**src/rtl/sram_bank_arbiter.sv**
```systemverilog
// Two-client arbiter for the dual-word-line SRAM bank; decodes row addresses to one-hot word lines.
// Latency: array command registered one cycle after accept, read return visible two cycles after accept.
// Backpressure: a client is held off by deasserting its gnt; nothing is queued, the client keeps its request.
module sram_bank_arbiter #(
  parameter int ADDR_W    = 5,
  parameter int DATA_W    = 16,
  parameter bit DUAL_READ = 1'b1
) (
  input  logic                   srclkpos,
  input  logic                   reset,
  input  logic                   r0_req,
  input  logic                   r0_we,
  input  logic [ADDR_W-1:0]      r0_addr,
  input  logic [DATA_W-1:0]      r0_wdata,
  output logic                   r0_gnt,
  output logic                   r0_rvalid,
  output logic [DATA_W-1:0]      r0_rdata,
  input  logic                   r1_req,
  input  logic                   r1_we,
  input  logic [ADDR_W-1:0]      r1_addr,
  input  logic [DATA_W-1:0]      r1_wdata,
  output logic                   r1_gnt,
  output logic                   r1_rvalid,
  output logic [DATA_W-1:0]      r1_rdata,
  output logic [2**ADDR_W-1:0]   wordA,
  output logic [2**ADDR_W-1:0]   wordB,
  output logic                   ReadEn,
  output logic                   WriteEn,
  output logic [DATA_W-1:0]      din,
  input  logic [DATA_W-1:0]      outA,
  input  logic [DATA_W-1:0]      outB
);

  localparam int DEPTH = 2**ADDR_W;

  // Which requester wins the next contended cycle.
  typedef enum logic {
    PRI_R0 = 1'b0,
    PRI_R1 = 1'b1
  } rrPtr_t;

  // Bookkeeping that travels with an issued command so the return lands at the right client.
  typedef struct packed {
    logic aRead;   // port A carries a read this cycle
    logic aOwner;  // 0 = requester 0 owns port A, 1 = requester 1
    logic bRead;   // port B carries requester 1's half of a dual read
  } issueTag_t;

  rrPtr_t            rrPtr;
  rrPtr_t            rrNext;
  issueTag_t         issueTag;
  logic              gnt0;
  logic              gnt1;
  logic              bothReq;
  logic              dualRead;
  logic              anyGnt;
  logic              selWe;
  logic [ADDR_W-1:0] selAddr;
  logic [DATA_W-1:0] selWdata;

  function automatic logic [DEPTH-1:0] oneHot(input logic [ADDR_W-1:0] a);
    logic [DEPTH-1:0] v;
    v    = '0;
    v[a] = 1'b1;
    return v;
  endfunction

  // Grant decision and round-robin update; grants are held off while reset is asserted.
  always_comb begin
    bothReq  = r0_req && r1_req;
    dualRead = bothReq && !r0_we && !r1_we && DUAL_READ;
    gnt0     = 1'b0;
    gnt1     = 1'b0;
    rrNext   = rrPtr;
    if (!reset) begin
      if (dualRead) begin
        gnt0 = 1'b1;
        gnt1 = 1'b1;
      end else if (bothReq) begin
        if (rrPtr == PRI_R0) begin
          gnt0   = 1'b1;
          rrNext = PRI_R1;
        end else begin
          gnt1   = 1'b1;
          rrNext = PRI_R0;
        end
      end else begin
        gnt0 = r0_req;
        gnt1 = r1_req;
      end
    end
  end

  assign r0_gnt = gnt0;
  assign r1_gnt = gnt1;

  // Port A always carries the single op; in a dual read requester 0 takes A and requester 1 takes B.
  always_comb begin
    anyGnt   = gnt0 || gnt1;
    selWe    = gnt0 ? r0_we    : r1_we;
    selAddr  = gnt0 ? r0_addr  : r1_addr;
    selWdata = gnt0 ? r0_wdata : r1_wdata;
  end

  // Round-robin pointer register.
  always_ff @(posedge srclkpos or posedge reset) begin
    if (reset) begin
      rrPtr <= PRI_R0;
    end else begin
      rrPtr <= rrNext;
    end
  end

  // Issue stage: drive the array command and remember who owns each port.
  always_ff @(posedge srclkpos or posedge reset) begin
    if (reset) begin
      wordA    <= '0;
      wordB    <= '0;
      ReadEn   <= 1'b0;
      WriteEn  <= 1'b0;
      din      <= '0;
      issueTag <= '0;
    end else begin
      wordA          <= anyGnt ? oneHot(selAddr) : '0;
      wordB          <= (gnt0 && gnt1) ? oneHot(r1_addr) : '0;
      ReadEn         <= anyGnt && !selWe;
      WriteEn        <= anyGnt && selWe;
      din            <= (anyGnt && selWe) ? selWdata : '0;
      issueTag.aRead  <= anyGnt && !selWe;
      issueTag.aOwner <= !gnt0;
      issueTag.bRead  <= gnt0 && gnt1;
    end
  end

  // Return stage: capture array outputs for the tagged owners; rdata holds between returns.
  always_ff @(posedge srclkpos or posedge reset) begin
    if (reset) begin
      r0_rvalid <= 1'b0;
      r1_rvalid <= 1'b0;
      r0_rdata  <= '0;
      r1_rdata  <= '0;
    end else begin
      r0_rvalid <= issueTag.aRead && !issueTag.aOwner;
      r1_rvalid <= (issueTag.aRead && issueTag.aOwner) || issueTag.bRead;
      if (issueTag.aRead && !issueTag.aOwner) begin
        r0_rdata <= outA;
      end
      if (issueTag.bRead) begin
        r1_rdata <= outB;
      end else if (issueTag.aRead && issueTag.aOwner) begin
        r1_rdata <= outA;
      end
    end
  end

endmodule
```
**config.mk**
```make
export PLATFORM = ihp-sg13g2
export DESIGN_NAME = sram_bank_arbiter
export DESIGN_NICKNAME = d
export VERILOG_FILES = /design/src/rtl/sram_bank_arbiter.sv
export SDC_FILE = /design/constraint.sdc
export NUM_CORES = 1
export LEC_CHECK = 0
export BUFFER_PORTS_ARGS = -buffer_cell sg13g2_buf_2
export CORE_MARGIN = 22
export CORE_UTILIZATION = 46
export DETAILED_ROUTE_END_ITERATION = 10
export PLACE_DENSITY = 0.87
export SLEW_MARGIN = 20
export SYNTH_ARGS = -nofsm -noshare
export SYNTH_HDL_FRONTEND = slang
export SYNTH_SLANG_ARGS = --single-unit
```
**constraint.sdc**
```tcl
create_clock -name srclkpos -period 3.4 [get_ports srclkpos]
set_input_delay 0.34 -clock srclkpos [delete_from_list [all_inputs] [get_ports srclkpos]]
set_output_delay 0.34 -clock srclkpos [all_outputs]
set_load 0.01 [all_outputs]
```
==> reports/qor.tcl, run 1 <==
set qor(run_status) {complete, but fails checks}
set qor(violations) {fanout limit}
set qor(critical-path-slowest-cell) {sg13g2_o21ai_1}
set qor(hold_violations) 0
set qor(vdd_drop_max_uv) 3000
set qor(totalPowerFinal_w) 0.00375
set qor(netlist.top_cell.by_area) {sg13g2_dfrbpq_1}
set qor(total_setup_violations_reported_at_the_end_of_the_flow) 0
set qor(postSynthNetCount) 517
set qor(die_height_um) 182
set qor(top_level_ports) 198
set qor(timing.final.crit_share) 0.513
set qor(power.density_nw_per_um2) 323
set qor(track_usage) 0.0868
set qor(crit_path_end_kind) {primary output}
set qor(post-route-util) 0.616
set qor(synth_area_leaders) {sg13g2_dfrbpq_1 (66%), sg13g2_o21ai_1 (5.2%), sg13g2_nand2_1 (4.5%), sg13g2_a21oi_1 (3.5%), sg13g2_mux2_1 (3.3%)}
set qor(synth_top_flop_cell) {sg13g2_dfrbpq_1}
set qor(synth.ff_latch_count) 119
set qor(cpLargestDelayFamily) {buffers and inverters}
set qor(tritoncts) {built}
set qor(hold_path.class) {input pin to flop}
set qor(synth-simple-area-share) 0.185
set qor(first_pass_iters) 4
set qor(clock_tree.root_cell) {sg13g2_buf_4}
set qor(cts-root-to-sink-buffers) 3
set qor(period_minus_slack_ns) 1.75
set qor(synth_warnings) 1
set qor(overall_die_area_um2) 33200
set qor(cts_max_level) 5
set qor(number_of_cts_inserted_buffers) 49
set qor(mappedNetlistArea_um2) 8800
set qor(pin_count_of_the_biggest_net_entering_global_routing) 17
set qor(dp_worst_setup_slack_ns) 1.76
set qor(grt_antenna_before_repair) 0
set qor(placement_rows) 36
set qor(initial_core_util) 0.468
set qor(worstSetupStartpointType) {flop}
set qor(worst_slack_ns) 1.65
set qor(synth.distinct_cells) 28
set qor(synth_top_area_frac) 0.662
set qor(finalClockSkew_ns) 0.00631
set qor(routed_wire_length_per_instance_um) 30.6
set qor(sequential_share_of_the_synthesized_area) 0.662
set qor(antenna_left) 0
set qor(hold_bufs_at_cts) 0
set qor(final_max_slew_viol_count) 0
set qor(rsz0062_at_grt) {false}
set qor(timing.critical_path.required_ns) 3.06
set qor(path_cells) {nand2_2 > o21ai_1 > inv_4 > buf_1 > buf_2}
set qor(synthMuxAreaShare) 0.0330
set qor(clock_latency_late_sink_ns) 0.43
set qor(portBuffers) 197
set qor(area_growth_syn_to_layout_pct) 31.7
set qor(p_leak_nw) 538
set qor(drtIter0Drc) 273
set qor(dieWidth_um) 182
set qor(design.final.nets) 786
set qor(antenna_cells_inserted) 0
set qor(wirelength_um) 21800
set qor(worst-setup-path-type) {flop to primary output}
set qor(hpwl_after_detailed_placement_um) 17100
set qor(worst-slew-pin-transition_ns) 0.346
set qor(cp_data_arrival_time_ns) 1.41
set qor(global_route_wire_length_before_repair_um) 32100
set qor(max_freq_mhz) 573
set qor(fill_cells) 919
set qor(tns_ns) 0
set qor(yosys.area_share.xor_xnor) 0.00165
set qor(crit_path_max_fanout) 8
set qor(post_cts_resize_count) 0
set qor(worst_path_largest_cell_delay_ns) 0.30
set qor(maximum_capacitance_violations) 0
set qor(postPlaceCellArea_um2) 10700
set qor(worst_setup_hold_path_clk_slew_ns) 0.04
set qor(total_number_of_vias) 4194
set qor(placeable_core_region_um2) 18800
set qor(via_per_inst) 5.88
set qor(multi_input_comb_area_um2) 2730
set qor(routability_congestion_estimate) 0.613
set qor(synth_compound_gate_area_share) 0.0894
set qor(num_tap_cells) 0
set qor(finalInstanceArea_um2) 11600
set qor(sequential_cell_area_um2) 5830
set qor(grt_pass1_vias) 4313
set qor(fanout_violations) 1
set qor(synth_comb_area_leader) {simple AND/OR/NAND/NOR gates}
set qor(timing.slew.headroom) 0.862
set qor(syn_inst) 437
set qor(drcViolationCount) 0
set qor(globalRouteOverflowTotal) 0
set qor(clock-sinks) 119
set qor(post-cts-setup-buffer-count) 0
set qor(synth_area_per_cell_um2) 20.1
set qor(cp_num_buf_inv) 3
set qor(ratio_of_cells_with_drive_above_1_in_the_final_layout) 0.358
==> cell usage in the layout (no fill, tap or decap), types with 16 or more instances in the layout <==
| cell type | count |
|---|---|
| sg13g2_o21ai_1 | 50 |
| sg13g2_dfrbpq_1 | 119 |
| sg13g2_a21oi_1 | 34 |
| sg13g2_buf_4 | 33 |
| sg13g2_and2_1 | 19 |
| sg13g2_mux2_1 | 16 |
| sg13g2_buf_2 | 197 |
| sg13g2_nor2_1 | 28 |
| sg13g2_nand2_1 | 54 |
| sg13g2_nand3_1 | 29 |
| sg13g2_buf_8 | 16 |
| sg13g2_buf_1 | 42 |
==> final cells by class <==
cell class	instances	share of cell area
clock inverter	9	0.00423
multi-input combinational	291	0.235
clock buffer	49	0.0739
timing repair buffer	239	0.180
sequential	119	0.503
inverter	6	0.00329
==> cells by family after synthesis <==
| kind of cell | Yosys count |
|---|---|
| flops | 119 |
| buf+inv | 27 |
| mux | 16 |
| xor+xnor | 1 |
| compound gates | 86 |
| simple gates | 188 |
==> routing by layer <==
metal   up-vias  share of wire  routed length [um]  track usage
Metal4        0          0.032                 693      0.00258
Metal1     2131              -                   -            -
Metal5        -              0                   0            0
Metal2     1929           0.53               11500        0.219
Metal3      134           0.44                9650        0.136
==> worst paths after layout <==
kind                                          from                       to  slack, ns  cells past startpoint
max                              rrPtr$_DFFE_PP0P_                   r0_gnt       1.65                      5
min                                        outB[9]  r1_rdata[9]$_DFFE_PP0P_       0.07                      3
max reg2reg                      rrPtr$_DFFE_PP0P_      wordA[31]$_DFF_PP0_       2.00                      8
min reg2reg                r0_rdata[8]$_DFFE_PP0P_  r0_rdata[8]$_DFFE_PP0P_       0.32                      1
max in group asynchronous                    reset       wordB[0]$_DFF_PP0_       2.21                      6
min in group asynchronous                    reset  r0_rdata[1]$_DFFE_PP0P_       0.32                      2
==> cells in the mapped netlist, types with 3 or more instances <==
library cell	number
sg13g2_mux2_1	16
sg13g2_a21oi_1	34
sg13g2_o21ai_1	50
sg13g2_nand3_1	29
sg13g2_nor2b_1	9
sg13g2_nor2_1	28
sg13g2_buf_1	8
sg13g2_nand3b_1	4
sg13g2_dfrbpq_1	119
sg13g2_or2_1	6
sg13g2_inv_1	5
sg13g2_buf_2	10
sg13g2_nand2b_1	12
sg13g2_nand2b_2	3
sg13g2_nand4_1	9
sg13g2_nand2_1	54
sg13g2_nor3_1	8
sg13g2_and2_1	19
==> state kept, by name (all words and copies together) (netlist names) <==
| name | count |
|---|---|
| WriteEn | 1 |
| din | 16 |
| issueTag | 3 |
| r0_rdata | 16 |
| r0_rvalid | 1 |
| r1_rdata | 16 |
| r1_rvalid | 1 |
| rrPtr | 1 |
| wordA | 32 |
| wordB | 32 |
==> worst min-delay path, cell delays in order <==
cell and delay [ns]:
sg13g2_buf_2 0.06, sg13g2_nand2_1 0.03, sg13g2_o21ai_1 0.04
==> per-stage QoR <==
step	hold slack [ns]	instances
after detailed placement	0.309	655
after CTS	0.0576	713
after global placement	0.310	655
after floorplan	0.288	437
final	0.0749	713
after global routing	0.0390	713
==> power by group <==
part	switching, W	internal (W)	total [W]
logic	0.000231	0.000206	0.000437
clock network	0.000416	0.000705	0.00112
registers	0.0000592	0.00213	0.00219
total	0.000706	0.00304	0.00375
Power figures use the tool's default switching activity.
==> run 2: changes to the inputs <==
==> constraint.sdc (replaced) <==
create_clock -name srclkpos -period 1.66 [get_ports srclkpos]
set_input_delay 0.166 -clock srclkpos [delete_from_list [all_inputs] [get_ports srclkpos]]
set_output_delay 0.166 -clock srclkpos [all_outputs]
set_load 0.01 [all_outputs]
==> reports/qor.tcl, run 2 (synthesis gave the netlist of run 1 again) <==
set qor(timing.critical_path.required_ns) 1.95
set qor(wirelength_um) 26100
set qor(placement_rows) 36
set qor(tritoncts) {built}
set qor(power_switching_share) 0.198
set qor(tns_ns) 0
set qor(p_leak_nw) 489
set qor(max_freq_mhz) 627
set qor(track_usage) 0.103
set qor(detailroute.wirelength.metal3_um) 10300
set qor(overall_die_area_um2) 33200
set qor(vdd_drop_max_uv) 5910
set qor(worst-slew-pin-transition_ns) 0.324
set qor(hold_path.class) {input pin to flop}
set qor(num_tap_cells) 0
set qor(ratio_of_cells_with_drive_above_1_in_the_final_layout) 0.325
set qor(routability_congestion_estimate) 0.614
set qor(antenna_cells_inserted) 0
set qor(relative_contribution_of_combinational_cells_to_total_power) 0.139
set qor(critical-path-slowest-cell) {sg13g2_dlygate4sd3_1}
set qor(total_number_of_vias) 4827
set qor(power.net_switching_w) 0.00157
set qor(pin_count_of_the_biggest_net_entering_global_routing) 17
set qor(initial_core_util) 0.468
set qor(area_growth_syn_to_layout_pct) 47.1
set qor(cts_max_level) 5
set qor(post-route-util) 0.688
set qor(number_of_cts_inserted_buffers) 49
set qor(worst_path_largest_cell_delay_ns) 0.40
set qor(violations) {fanout limit}
set qor(worstSetupStartpointType) {flop}
set qor(clock-sinks) 119
set qor(path_cells) {nand2_2 > o21ai_1 > buf_2 > buf_1 > nand2_1 > a21oi_1 > dlygate4sd3_1}
set qor(top_level_ports) 198
set qor(timing.slew.headroom) 0.871
set qor(grt_antenna_before_repair) 0
set qor(antenna_left) 0
set qor(die_height_um) 182
set qor(hpwl_after_detailed_placement_um) 17500
set qor(share_seq_of_total_power) 0.567
set qor(design.final.nets) 871
set qor(global_route_wire_length_before_repair_um) 38000
set qor(run_status) {complete, but fails checks}
set qor(clock_latency_late_sink_ns) 0.43
set qor(worst-setup-path-type) {flop to flop}
set qor(clock_tree.root_cell) {sg13g2_buf_4}
set qor(crit_path_end_kind) {flop}
set qor(cp_data_arrival_time_ns) 1.89
set qor(totalPowerFinal_w) 0.00794
set qor(layout_commonest_cell) {sg13g2_buf_2}
set qor(crit_path_max_fanout) 8
set qor(globalRouteOverflowTotal) 0
set qor(finalClockSkew_ns) 0.0128
set qor(first_pass_iters) 4
set qor(portBuffers) 197
set qor(final_max_slew_viol_count) 0
set qor(power.density_nw_per_um2) 613
set qor(drcViolationCount) 0
set qor(hold_violations) 0
set qor(period_minus_slack_ns) 1.59
set qor(fill_cells) 805
set qor(metal4_wirelength_um) 1580
set qor(routed_wire_length_per_instance_um) 32.7
set qor(dieWidth_um) 182
set qor(wirelength_metal2_um) 14200
set qor(placeable_core_region_um2) 18800
set qor(worst_setup_hold_path_clk_slew_ns) 0.04
set qor(drtIter0Drc) 300
set qor(layout_top_registers) {wordA (32), wordB (32)}
set qor(clkPwrFrac) 0.294
set qor(cts-root-to-sink-buffers) 3
set qor(p_int_w) 0.00637
set qor(grt_pass1_vias) 4719
set qor(total_setup_violations_reported_at_the_end_of_the_flow) 0
set qor(via_per_inst) 6.05
set qor(maximum_capacitance_violations) 0
set qor(timing.final.crit_share) 0.961
set qor(layout_common_cells) {sg13g2_buf_2 (199), sg13g2_dfrbpq_1 (119), sg13g2_dlygate4sd3_1 (80)}
set qor(fanout_violations) 1
-- run 2: power by group through the flow --
stage	Clock [W]	Sequential [W]	Combinational, W
finish	0.00234	0.00450	0.00110
global route	0.00249	0.00451	0.00119
CTS	0.00233	0.00448	0.00107
detailed placement	0	0.00452	0.000900
global placement	0	0.00450	0.000870
floorplan	0	0.00457	0.000350
-- run 2: cell type report --
type	count	area (um^2)	share of cell area
multi-input combinational	291	2730	0.211
clock buffer	49	856	0.0662
clock inverter	9	49.0	0.00378
timing repair buffer	324	3450	0.266
inverter	6	39.9	0.00308
sequential	119	5830	0.450
-- run 2: final timing paths --
path | startpoint | end | slack (ns) | depth (start not counted)
hold reg to reg | r0_rdata[2]$_DFFE_PP0P_ | r0_rdata[2]$_DFFE_PP0P_ | 0.32 | 1
max in group asynchronous | reset | wordA[26]$_DFF_PP0_ | 0.66 | 6
setup / recovery | rrPtr$_DFFE_PP0P_ | din[6]$_DFF_PP0_ | 0.07 | 7
hold / removal | r1_addr[3] | wordA[30]$_DFF_PP0_ | 0.04 | 3
min in group asynchronous | reset | r1_rdata[14]$_DFFE_PP0P_ | 0.59 | 4
setup reg to reg | rrPtr$_DFFE_PP0P_ | din[6]$_DFF_PP0_ | 0.07 | 7
-- run 2: timing repair --
| action | 4_1_cts | 5_1_grt |
|---|---|---|
| setup buffers | 0 | 0 |
| hold buffers | 80 | 0 |
| hold endpoints to repair | 57 | 0 |
| resized for setup | 0 | 1 |
| endpoints found under the setup margin | 0 | 7 |
-- run 2: critical path, delay by kind of cell (launching register included) --
| family | cells | cell delay, ns |
|---|---|---|
| AOI/OAI and AO/OA | 2 | 0.31 |
| buffers and inverters | 3 | 0.76 |
| DFF | 1 | 0.23 |
| and+or+nand+nor | 2 | 0.18 |
-- run 2: routing by layer --
metal | share of wire | track usage | vias up
Metal1 | - | - | 2305
Metal2 | 0.54 | 0.273 | 2285
Metal3 | 0.39 | 0.145 | 233
Metal4 | 0.061 | 0.0103 | 4
Metal5 | 0.0010 | 0 | -
-- run 2: metrics by stage --
stage	area [um^2]	setup WS (ns)	hold WS, ns	instances
floorplan	8810	0.243	0.219	437
global placement	10700	0.481	0.308	660
detailed placement	10700	0.402	0.309	660
CTS	12900	0.0930	0.0178	798
global route	12900	-0.0206	0.0216	798
finish	12900	0.0655	0.0407	798
